**src/rtl/fetch_stage_pkg.sv**
```systemverilog
// fetch_stage_pkg: shared fetch constants, state type and address helper
package fetch_stage_pkg;
    localparam logic [31:0] BIOS_BASE = 32'h4000_0000;
    localparam logic [31:0] NOP_ADDI = 32'h0000_0013;
    localparam int FETCH_CNT_W = 32;
    typedef enum logic {S_BOOT, S_RUN} fetchState_t;
    function automatic logic [31:0] alignWord(input logic [31:0] a);
        return {a[31:2], 2'b00};
    endfunction
endpackage

```
**src/rtl/fetch_stage_if.sv**
```systemverilog
// fetch_stage_if: control, IMEM and decode-side signals of the fetch stage
interface fetch_stage_if import fetch_stage_pkg::*; #(parameter int CNT_W = FETCH_CNT_W);
    logic stall;
    logic redirect_valid;
    logic [31:0] redirect_pc;
    logic [31:0] imem_addr;
    logic [31:0] imem_dout;
    logic [31:0] inst_out;
    logic [31:0] pc_out;
    logic inst_valid;
    logic misalign_err;
    logic [CNT_W-1:0] fetch_cnt;
    modport master(
        input stall, redirect_valid, redirect_pc, imem_dout,
        output imem_addr, inst_out, pc_out, inst_valid, misalign_err, fetch_cnt
    );
    modport slave(
        output stall, redirect_valid, redirect_pc, imem_dout,
        input imem_addr, inst_out, pc_out, inst_valid, misalign_err, fetch_cnt
    );
endinterface

```
**src/rtl/fetch_stage_perf_ctr.sv**
```systemverilog
// fetch_stage_perf_ctr: wrapping event counter for the perf CSR
module fetch_stage_perf_ctr #(parameter int W = 32) (
    input logic clk,
    input logic rst,
    input logic en,
    output logic [W-1:0] count
);
    always_ff @(posedge clk)
        count <= rst ? '0 : count + W'(en);
endmodule

```
**src/rtl/fetch_stage.sv**
```systemverilog
// fetch_stage: PC register, sync IMEM address, decode-side instruction/pc/valid and fetch counter
module fetch_stage import fetch_stage_pkg::*; #(
    parameter logic [31:0] RESET_PC = BIOS_BASE,
    parameter logic [31:0] NOP_INSTR = NOP_ADDI,
    parameter int CNT_W = FETCH_CNT_W
) (
    input logic clk,
    input logic rst,
    fetch_stage_if.master bus
);
    fetchState_t state;
    logic [31:0] pcQ;
    logic [31:0] nextPc;
    logic misalignQ;
    logic valid;
    always_comb begin
        nextPc = rst ? RESET_PC
               : bus.redirect_valid ? alignWord(bus.redirect_pc)
               : (state == S_BOOT || bus.stall) ? pcQ
               : pcQ + 32'd4;
        valid = !rst && state == S_RUN && !bus.redirect_valid;
    end
    always_ff @(posedge clk) begin
        state <= rst ? S_BOOT : S_RUN;
        pcQ <= nextPc;
        misalignQ <= !rst && bus.redirect_valid && |bus.redirect_pc[1:0];
    end
    assign bus.imem_addr = nextPc;
    assign bus.pc_out = rst ? RESET_PC : pcQ;
    assign bus.inst_valid = valid;
    assign bus.inst_out = valid ? bus.imem_dout : NOP_INSTR;
    assign bus.misalign_err = misalignQ;
    fetch_stage_perf_ctr #(.W(CNT_W)) perf (
        .clk(clk),
        .rst(rst),
        .en(valid && !bus.stall),
        .count(bus.fetch_cnt)
    );
endmodule

```
**src/flat_wrapper.sv**
```systemverilog
// flat-port wrapper written by rule: the top's interface ports become plain ports
module fetch_stage_flat import fetch_stage_pkg::*;
#(
    parameter logic [31:0] RESET_PC = BIOS_BASE,
    parameter logic [31:0] NOP_INSTR = NOP_ADDI,
    parameter int CNT_W = FETCH_CNT_W
)
  (clk, rst, bus_stall, bus_redirect_valid, bus_redirect_pc, bus_imem_dout, bus_imem_addr, bus_inst_out, bus_pc_out, bus_inst_valid, bus_misalign_err, bus_fetch_cnt);
  fetch_stage_if #(.CNT_W(CNT_W)) bus_i ();
  input logic clk;
  input logic rst;
  input wire logic [$bits(bus_i.stall)-1:0] bus_stall;
  input wire logic [$bits(bus_i.redirect_valid)-1:0] bus_redirect_valid;
  input wire logic [$bits(bus_i.redirect_pc)-1:0] bus_redirect_pc;
  input wire logic [$bits(bus_i.imem_dout)-1:0] bus_imem_dout;
  output wire logic [$bits(bus_i.imem_addr)-1:0] bus_imem_addr;
  output wire logic [$bits(bus_i.inst_out)-1:0] bus_inst_out;
  output wire logic [$bits(bus_i.pc_out)-1:0] bus_pc_out;
  output wire logic [$bits(bus_i.inst_valid)-1:0] bus_inst_valid;
  output wire logic [$bits(bus_i.misalign_err)-1:0] bus_misalign_err;
  output wire logic [$bits(bus_i.fetch_cnt)-1:0] bus_fetch_cnt;
  assign bus_i.stall = bus_stall;
  assign bus_i.redirect_valid = bus_redirect_valid;
  assign bus_i.redirect_pc = bus_redirect_pc;
  assign bus_i.imem_dout = bus_imem_dout;
  assign bus_imem_addr = bus_i.imem_addr;
  assign bus_inst_out = bus_i.inst_out;
  assign bus_pc_out = bus_i.pc_out;
  assign bus_inst_valid = bus_i.inst_valid;
  assign bus_misalign_err = bus_i.misalign_err;
  assign bus_fetch_cnt = bus_i.fetch_cnt;
  fetch_stage #(.RESET_PC(RESET_PC), .NOP_INSTR(NOP_INSTR), .CNT_W(CNT_W)) u_core (.clk(clk), .rst(rst), .bus(bus_i));
endmodule
```
**config.mk**
```make
export PLATFORM = ihp-sg13g2
export DESIGN_NAME = fetch_stage_flat
export DESIGN_NICKNAME = d
export VERILOG_FILES = /design/src/rtl/fetch_stage_pkg.sv /design/src/rtl/fetch_stage_if.sv /design/src/rtl/fetch_stage_perf_ctr.sv /design/src/rtl/fetch_stage.sv /design/src/flat_wrapper.sv
export SDC_FILE = /design/constraint.sdc
export NUM_CORES = 1
export LEC_CHECK = 0
export BUFFER_PORTS_ARGS = -buffer_cell sg13g2_buf_4
export CAP_MARGIN = 15
export CORE_UTILIZATION = 30
export DETAILED_ROUTE_END_ITERATION = 7
export GPL_TIMING_DRIVEN = 0
export MAX_ROUTING_LAYER = Metal4
export PLACE_DENSITY_LB_ADDON = 0.25
export SYNTH_ARGS = -nofsm -noshare
export SYNTH_HDL_FRONTEND = slang
export SYNTH_SLANG_ARGS = --single-unit
export TNS_END_PERCENT = 50
```
**constraint.sdc**
```tcl
create_clock -name clk -period 1.61 [get_ports clk]
set_clock_uncertainty 0.05 [all_clocks]
set_input_delay 0.0805 -clock clk [delete_from_list [all_inputs] [get_ports clk]]
set_output_delay 0.0805 -clock clk [all_outputs]
set_load 0.02 [all_outputs]
```
== Word-level counts from Yosys, hierarchy flattened ==
Index checks and enable logic that the tools add are counted.
W data, S select, Z words.
Operators by class
  add/subtract/negate cells: 2
  mux-type cells: 6
  bitwise logic cells: 1
  reductions and logical operators: 10
Operators by type and width (count)
  $mux W32: 5
  $add A32 B1 Y32: 1
  $add A32 B3 Y32 const B: 1
  $logic_and A1 B1 Y1: 5
  $logic_not A1 Y1: 3
  $reduce_or A2 Y1: 1
  $logic_or A1 B1 Y1: 1
  $mux W1: 1
  $not A1 Y1: 1
Word-level totals
  flip-flop bits (word level): 66
  input port bits: 68
  word-level logic and storage cells: 23

== Longest topological paths before layout ==
Gate-level depths: netlist of run 1.
  depth in word-level cells: 5
  mapped depth: 8
  gate-level depth less buffers: 5

== Hierarchy ==
Synthesis of run 1 repeated with hierarchy kept, for this count alone.
Unflattened totals
  cell total of the unflattened synthesis: 457
  area total of the unflattened synthesis: 7058.0 um^2
By module, submodules not included
  fetch_stage: instances 1, cells each 300, area an instance 4234.8 um^2, seq. area each 1665.6 um^2
  fetch_stage_perf_ctr: instances 1, cells each 157, area an instance 2823.2 um^2, seq. area each 1567.6 um^2

== Worst setup path after synthesis of run 1 ==
No wires, ideal clock.
  path kind: register to register
  from: register u_core.pcQ[9]
  to: register u_core.pcQ[29]
  library setup time: 0.243 ns
  arrival: 1.290 ns
  path slack: 0.027 ns
  cell stages (with the launch flop): 9
  clock period less this slack: 1.583 ns
  cells stage by stage: dfrbpq_1 -> nand3_1 -> buf_4 -> or4_1 -> buf_2 -> buf_8 -> nor4_2 -> nor3_1 -> nor4_1
On the way
  cells in the longest elaborated chain, start to end: 4
Ends and longest elaborated chain
  start: declaration: RTL line fetch_stage.sv:12  | logic [31:0] pcQ;
  start signal: assignment: RTL line fetch_stage.sv:25  | pcQ <= nextPc;
  $add A32 B3 Y32: RTL line fetch_stage.sv:20  | : pcQ + 32'd4;
  $mux W32: RTL line fetch_stage.sv:19  | : (state == S_BOOT || bus.stall) ? pcQ
  $mux W32: RTL line fetch_stage.sv:18  | : bus.redirect_valid ? alignWord(bus.redirect_pc)
  $mux W32: RTL line fetch_stage.sv:17  | nextPc = rst ? RESET_PC
  named net bus_imem_addr[29]: RTL line flat_wrapper.sv:16  | output wire logic [$bits(bus_i.imem_addr)-1:0] bus_imem_addr;
The timed path passes the listed nets, and every way through them passes these cells.
A chain may end at the register's enable or synchronous reset.

== Final worst setup path of run 1 ==
  from: register u_core.pcQ[7]
  to: output port bus_imem_addr[30]
On the way
  cells in the longest elaborated chain, start to end: 4
Ends and longest elaborated chain (RTL line)
  $add A32 B3 Y32: fetch_stage.sv:20
  $mux W32: fetch_stage.sv:19
  $mux W32: fetch_stage.sv:18
  $mux W32: fetch_stage.sv:17
  end: declaration: flat_wrapper.sv:16
Every way passes these cells.

==> results.md, run 1 <==
- The run finished, with violations left.
- The final reports fail on fanout limit, setup timing.
- The worst hold path passes through 4 cells.
- The number of levels the H-tree was split into is 4.
- Clock-pin slew was measured on the worst setup and hold paths at 0.03 ns.
- The setup slack of the critical path after layout is -0.1791 ns.
- The post-synthesis xor/xnor area fraction is 7.120%.
- The number of DRC markers after the initial detailed-route iteration is 168.
- After legalization and detailed placement, the total HPWL measured 17780 µm.
- The reg-to-reg critical path startpoint is u_core.pcQ[7].
- The design received a total of 0 well taps at floorplan.
- The path with the worst hold slack has its endpoint at u_core.pcQ[31].
- The floorplan die width is 191.4 µm.
- Of the post-synthesis cell area, the dominant cell type holds 44.05%.
- The post-synthesis simple-gate area fraction is 30.21%.
- The number of distinct library cells after synthesis is 31.
- The overall die area is 36640 µm².
- The worst hold path belongs to the class input port to register.
- The setup violation total in the final timing report is 17.
- Summing the areas of all compound-gate instances in the mapped netlist gives 8.331% of the synthesized area.
- The average routed wire per standard cell is 25.45 µm.
- The total track usage is 11.32%.
- In the post-synthesis netlist, the biggest area contributors are sg13g2_dfrbpq_1 (44%), sg13g2_xnor2_1 (6.1%), sg13g2_and2_1 (5.2%).
- The startpoint class of the critical path is a register.
- 198 I/O pins were placed.
- Derived from the worst setup path, the maximum achievable clock frequency is 0.5590 GHz.
- The setup path with the least slack is of type register to output pin.
- The static leakage power is 807.8 nW.
- The region available for standard cell placement spans 24180 µm².
- After synthesis the cells add up to 7339 µm².
- The tool flagged a number of max-cap violations equal to 0.
- Walking the worst path, the cells encountered are nand3_1, buf_4, or4_1, buf_8, buf_8, or3_1, or2_1, a221oi_1, buf_4.
- No sink is reached through more buffers than the 2 on the longest clock path.
- After detailed routing, the number of remaining DRC violations is 0.
- sg13g2_dfrbpq_1 takes more of the synthesized area than any other cell.
- The wire length of the first global-routing pass is 33420 µm.
- The number of nets in the finished design is 932.
- The clock net in this run drives a total of 66 sinks.
- IR analysis of the VDD net gives a maximum drop of 8.674 mV.
- The overall power consumption is 5.046 mW.
- The share of cells above drive strength 1 is 34.47%.
- The layer flagged by global routing as most heavily used is Metal2.
- In this run the worst path has a maximum fanout of 3.
- The total congestion overflow is 0.
- Dividing the detail-routed via count by the number of cells gives 4.947.
- The end of the worst register-to-register path is u_core.pcQ[30].
- STA classifies the critical path endpoint as an output pin.
- The critical path data arrival time is 1.66 ns.
- Measured in cells, the most critical reg-to-reg path has a length of 10.
- The area growth from synthesis to layout is 77.38%.
- TritonCTS built the clock tree.
- The number of max-fanout violations in the final report is 1.
- The initialized floorplan defines 41 standard-cell rows.
- Sorting the synthesized cells by how often they occur yields sg13g2_dfrbpq_1 (66), sg13g2_nor2_1 (49), sg13g2_and2_1 (42), sg13g2_a21oi_1 (34), sg13g2_nand2_1 (34).
- The slowest library cell on the worst path is sg13g2_or4_1.
- The final critical-path share of the clock period is 111.1%.
- In this run the vertical extent of the chip is 191.4 µm.
- The cell count after synthesis is 485.
- Dividing the synthesized area by the synthesized cell count gives 15.13 µm².
- The delay of the slowest critical-path stage is 0.22 ns.
- The clock latency reported for the late side of the worst-skew pair is 0.29 ns.
- In this run the power density over the cells is 387.6 nW/µm².
- The via count of the first global-routing pass came to 4601.
- The routed layout has 4334 vias.
- 0 antenna diodes ended up in the layout.
- The share of synthesized area spent on multiplexers is 3.214%.
- STA puts the critical path data required time at 1.48 ns.
- Setup repair after global routing could not meet its margin everywhere.
- The most repeated cell in the gate-level netlist after synthesis is sg13g2_dfrbpq_1.
- Counting the buffers created by CTS gives 17.
- For this run, the number of Yosys warnings is 1.
- Entering global routing, the biggest net connects 17 pins.
- After detailed routing, the total wire length is 22300 µm.
- The worst setup slack after placement is -0.3625 ns.
- The final number of max-transition violations is 0.
- The post-route antenna net violation count is 0.
- In the global route stage, Metal3 resource usage came out at 13.18%.
- In the synthesized netlist the dominant register cell turns out to be sg13g2_dfrbpq_1.
- The actual transition at the worst max-transition pin is 0.2805 ns.
- The combinational family with the most area after synthesis is simple AND/OR/NAND/NOR gates.
- The Metal4 layer usage reported by global route is 0.02437%.
- The final critical path time including I/O delays and setup is 1.789 ns.
- The number of hold violations in the final report was 0.
- The initial core utilization is 30.36%.
- The reg-to-reg setup timing slack is 0.07 ns.
- The congestion estimate from routability-driven global placement came to 0.6570.
- The share of the Yosys chip area taken by registers is 44.05%.
- The number of port buffers is 195.
- The startpoint of the worst hold path is bus_redirect_pc[31].
- The worst slew slack as a fraction of its limit is 88.82%.
- The flip-flop and latch count after synthesis is 66.
- The root cell of the clock tree is sg13g2_buf_8.
- For this run, global-route usage on Metal2 was measured as 20.20%.
- The first detailed-routing pass took 4 iterations.
- The number of antenna violations at the first check in global routing was 0.
## how the worst max path moves through the flow
stage / startpoint / end / slack, ns / cells past startpoint
after CTS: u_core.pcQ[7] / bus_imem_addr[30] / -0.24 / 8
after floorplan: u_core.pcQ[9] / u_core.pcQ[29] / 0.03 / 8
final: u_core.pcQ[7] / bus_imem_addr[30] / -0.18 / 9
after detailed placement: u_core.state / u_core.perf.count[19] / -0.36 / 11
after global placement: u_core.pcQ[9] / bus_imem_addr[29] / 0.04 / 9
after global routing: u_core.pcQ[10] / bus_imem_addr[30] / -0.31 / 8
## where the power goes
group / switching, mW / total (mW) / internal (mW)
clock network: 0.648 / 2.16 / 1.51
registers: 0.0303 / 2.31 / 2.28
logic: 0.269 / 0.576 / 0.307
total: 0.947 / 5.05 / 4.10
## worst max-delay path: cells and delay by family (launching register included)
kind / cells / cell delay (ns)
AND/OR/NAND/NOR: 4 / 0.57
buffers and inverters: 4 / 0.42
AO/OA/AOI/OAI: 1 / 0.20
flip-flops: 1 / 0.19
## cell usage in the layout, fill, tap and decap left out, types with 30 or more instances in the layout
cell type / n
sg13g2_and2_1: 42
sg13g2_nand2_1: 33
sg13g2_nor2b_1: 30
sg13g2_dfrbpq_1: 53
sg13g2_buf_4: 192
sg13g2_buf_1: 87
sg13g2_nor2_1: 47
sg13g2_tiehi: 66
sg13g2_xnor2_1: 31
sg13g2_inv_1: 37
## cells by family (layout without fill, tap and decap cells)
| family | Yosys count | in the layout |
|---|---|---|
| mux | 13 | 13 |
| xor+xnor | 36 | 36 |
| compound gates | 66 | 66 |
| buf+inv | 63 | 389 |
| flops | 66 | 66 |
| other cells | 1 | 66 |
| simple gates | 240 | 240 |
## layout make-up
type,count,area [µm²]
Fill cell,1382,11160
Timing Repair Buffer,298,4099
Multi-Input combinational cell,355,3885
Sequential cell,66,3257
Clock buffer,17,749.3
Tie cell,66,479.0
Buffer,36,341.1
Inverter,24,132.5
Clock inverter,14,76.20
## repair_timing
action	4_1_cts	5_1_grt
setup buffers	36	19
hold buffers	26	0
setup endpoints to repair	55	36
cloned	0	0
resized for setup	72	24
endpoints found under the hold margin	25	0
pin swaps	29	21
## metrics by stage
step                      util [%]  area (µm²)  setup TNS, ns  cells  hold slack (ns)
final                        53.85       13020         -1.390    876         0.005929
after global routing         53.85       13020         -4.497    876          0.01931
after CTS                    52.82       12770         -2.128    863         0.002794
after detailed placement     44.89       10850         -4.719    774           0.2331
after global placement       44.02       10640              0    745           0.2337
after floorplan                  -        7811              0    550           0.1555
## sequential cells by signal, indices dropped and copies added, names as in the netlist
name and cells:
u_core.pcQ 32, u_core.perf.count 32, u_core.bus.misalign_err 1, u_core.state 1
## layer usage
| metal | share of wire (%) | wire [µm] |
|---|---|---|
| Metal2 | 53 | 11890 |
| Metal3 | 46 | 10240 |
| Metal4 | 0.74 | 165 |
| Metal5 | 0 | 0 |
(Power assumes the default switching activity.)
==> run 2: changes to the inputs <==
Settings changed: CORE_ASPECT_RATIO set to 0.75, REMOVE_ABC_BUFFERS set to 1, SLEW_MARGIN set to 15.
==> results.md, run 2 (same netlist as run 1, synthesis figures left out) <==
- The run finished, with violations left.
- The checks that failed: fanout limit, setup timing.
- The number of clock sinks is 66 (unchanged).
- The final standard cell utilization of the core is 53.65% (-0.19 points).
- The number of iterations in the first detailed-routing pass came to 4 (unchanged).
- The largest buffer count on any clock path is 2 (unchanged).
- The final number of max-transition violations came to 0 (unchanged).
- The number of levels the H-tree was split into is 4 (unchanged).
- The element type at the critical path end is an output pin.
- The clock latency reported for the late side of the worst-skew pair was 0.29 ns (about the same).
- The maximum clock frequency is 0.5536 GHz (-0.96%).
- The final wirelength is 22030 µm (-1.2%).
- The amount of wire on Metal3 after detailed routing is 10340 µm (+0.91%).
- The number of top-level design ports was 198 (unchanged).
- The largest registers in the layout are u_core.pcQ x32, u_core.perf.count x32.
- The via count is 4258 (-1.8%).
- The post-route non-filler standard cell count is 853 (-2.6%).
- The worst-path maximum fanout is 5 (+2).
- The static leakage power is 796.8 nW (-1.4%).
- The total congestion overflow came to 0 (unchanged).
- The post-route standard cell area excluding fillers was 12780 µm² (-1.9%).
- The delay of the slowest critical-path stage was 0.30 ns (+0.08 ns).
- The floorplan die width came to 215.6 µm (+13%).
- The critical path data arrival time was 1.68 ns (+0.02 ns).
- The number of nets in the finished design came to 909 (-2.5%).
- The number of fillers in the final layout is 1361 (-1.5%).
- The post-route antenna net violation count came to 0 (unchanged).
- The most common library cell in the layout ignoring fill and taps is sg13g2_buf_4.
- The total track usage came to 10.87% (-0.45 points).
- The worst slew slack as a fraction of its limit is 85.85% (-3.0 points).
- The number of hold violations in the final report was 0 (unchanged).
- The summed negative setup slack over all endpoints came to -1.610 ns (-0.2204 ns).
- The setup violation total in the final timing report is 17 (unchanged).
- The routability congestion estimate from global placement is 0.6800 (+3.5%).
- The die height is 170.5 µm (-11%).
- The library cells used most frequently in the layout, excluding fill and tap cells, are sg13g2_buf_4 (192), sg13g2_tiehi (66), sg13g2_buf_1 (63).
- The clock transition at the register clock pins on the worst setup and hold paths after CTS is 0.03 ns (about the same).
- The wire length of the first global-routing pass is 32840 µm (-1.7%).
- The average routed wire per standard cell is 25.83 µm (+1.5%).
- The data required time at the worst endpoint is 1.48 ns (about the same).
- The number of port buffers is 197 (+1.0%).
- The final critical path time including I/O delays and setup is 1.806 ns (+0.01730 ns).
- The per-cell via count in the routed design is 4.992 (+0.90%).
- The final hold slack is 0.02125 ns (+0.01532 ns).
- The via count of the first global-routing pass is 4534 (-1.5%).
- The overall die area is 36750 µm² (+0.31%).
- Relative to the synthesized area, the layout overhead comes to 74.09%.
- The number of remaining DRC errors is 0 (unchanged).
- Among all stages on the critical path, the largest delay is contributed by sg13g2_or4_1.
- The total of max-cap violations is 0 (unchanged).
- The share of cells above drive strength 1 was 34.82% (+0.34 points).
- The actual transition at the worst max-transition pin is 0.3548 ns (+0.07432 ns).
- By instance count, the cell type seen most on the critical path is sg13g2_nor4_2.
- The area taken by flip-flops and latches was 3246 µm² (-0.33%).
- In this design, the largest share of critical-path delay is due to simple AND/OR/NAND/NOR gates.
- Setup repair after global routing could not meet its margin everywhere.
- STA classifies the critical path startpoint as a register.
- The largest net degree at the start of global routing is 17 (unchanged).
- The row count is 35 (-15%).
- The peak ir drop on the vdd network is 4.503 mV (-48%).
- The worst setup slack after placement was -0.8220 ns (-0.4595 ns).
- The total power density per cell area is 393.8 nW/µm² (+1.6%).
- The number of tap instances was 0 (unchanged).
- The half-perimeter wire length after placement is 17330 µm (-2.5%).
- The number of antenna violations at the first check in global routing is 0 (unchanged).
- The overall power consumption came to 5.032 mW (-0.28%).
- The initial core utilization came to 30.82% (+0.46 points).
- The number of DRC markers after the initial detailed-route iteration is 168 (unchanged).
- The post-place instance area is 10600 µm² (-2.3%).
- The number of placed cells counting well taps came to 751 (-3.0%).
- The final critical-path share of the clock period was 112.2% (+1.1 points).
- The number of buffers inserted during clock tree synthesis came to 17 (unchanged).
- The path type of the worst min-delay path is input port to register.
- The post-route Metal2 wirelength came to 11570 µm (-2.7%).
- The number of max-fanout violations in the final report is 1 (unchanged).
- The combined buffer and inverter count along the critical path was 3 (-1).
- The critical path is of the register to output pin type.
- The signal on the critical path passes through nand3_1, or4_1, buf_1, buf_8, nor4_2, nor3_2, nor4_2, buf_4.
- The area of the core region is 23810 µm² (-1.5%).
- The combined area of the multi-input logic cells is 3892 µm² (+0.19%).
- TritonCTS built the clock tree.
- The number of diodes is 0 (unchanged).
- The root cell of the clock tree is sg13g2_buf_8.
- The sum of Metal4 wire segment lengths after detailed routing is 122 µm (-26%).
- The setup slack of the critical path after layout is -0.1964 ns (-0.01730 ns).
-- run 2: cell types whose count changed in the layout (fill, tap and decap cells not counted), moves of 2 or more --
cell,change
sg13g2_buf_1,-24
sg13g2_a21oi_1,+3
sg13g2_a21oi_2,-3
sg13g2_dfrbpq_1,+6
sg13g2_buf_16,-2
sg13g2_dlygate4sd3_1,+2
sg13g2_buf_2,+2
sg13g2_dfrbpq_2,-6
-- run 2: where the power goes --
part	total [mW]	switching (mW)	internal, mW
logic	0.565	0.262	0.303
clock network	2.16	0.649	1.51
registers	2.31	0.0300	2.28
-- run 2: worst min-delay path: cells and delay by family --
kind / cells / cell delay, ns
AOI/OAI and AO/OA: 1 / 0.09
buffers and inverters: 3 / 0.16
-- run 2: path summary, 6_finish.rpt --
kind / to / depth (start not counted) / slack (ns) / startpoint
max: bus_imem_addr[29] / 8 / -0.20 / u_core.pcQ[7]
min: u_core.pcQ[30] / 4 / 0.02 / bus_redirect_pc[30]
max reg2reg: u_core.perf.count[14] / 7 / 0.06 / u_core.state
min reg2reg: u_core.perf.count[15] / 2 / 0.29 / u_core.perf.count[15]
-- run 2: layout make-up --
class | count | area share, %
clock buffer | 17 | 5.865
clock inverter | 14 | 0.5964
inverter | 24 | 1.037
multi-input combinational | 355 | 30.46
sequential | 66 | 25.40
tie | 66 | 3.749
timing repair buffer | 311 | 32.89
-- run 2: repair_timing --
| action | in CTS | in global routing |
|---|---|---|
| pin swaps | 20 | 21 |
| hold buffers | 28 | 0 |
| setup buffers | 30 | 23 |
| gates resized for setup | 52 | 49 |
| setup endpoints to repair | 58 | 60 |
| hold endpoints to repair | 27 | 0 |
-- run 2: layer usage --
layer / vias to the layer above / part of all wire (%) / global-route usage (%)
Metal1: 2329 / - / -
Metal2: 1897 / 53 / 18.96
Metal3: 32 / 47 / 13.05
Metal4: 0 / 0.55 / 0
Metal5: - / 0 / -
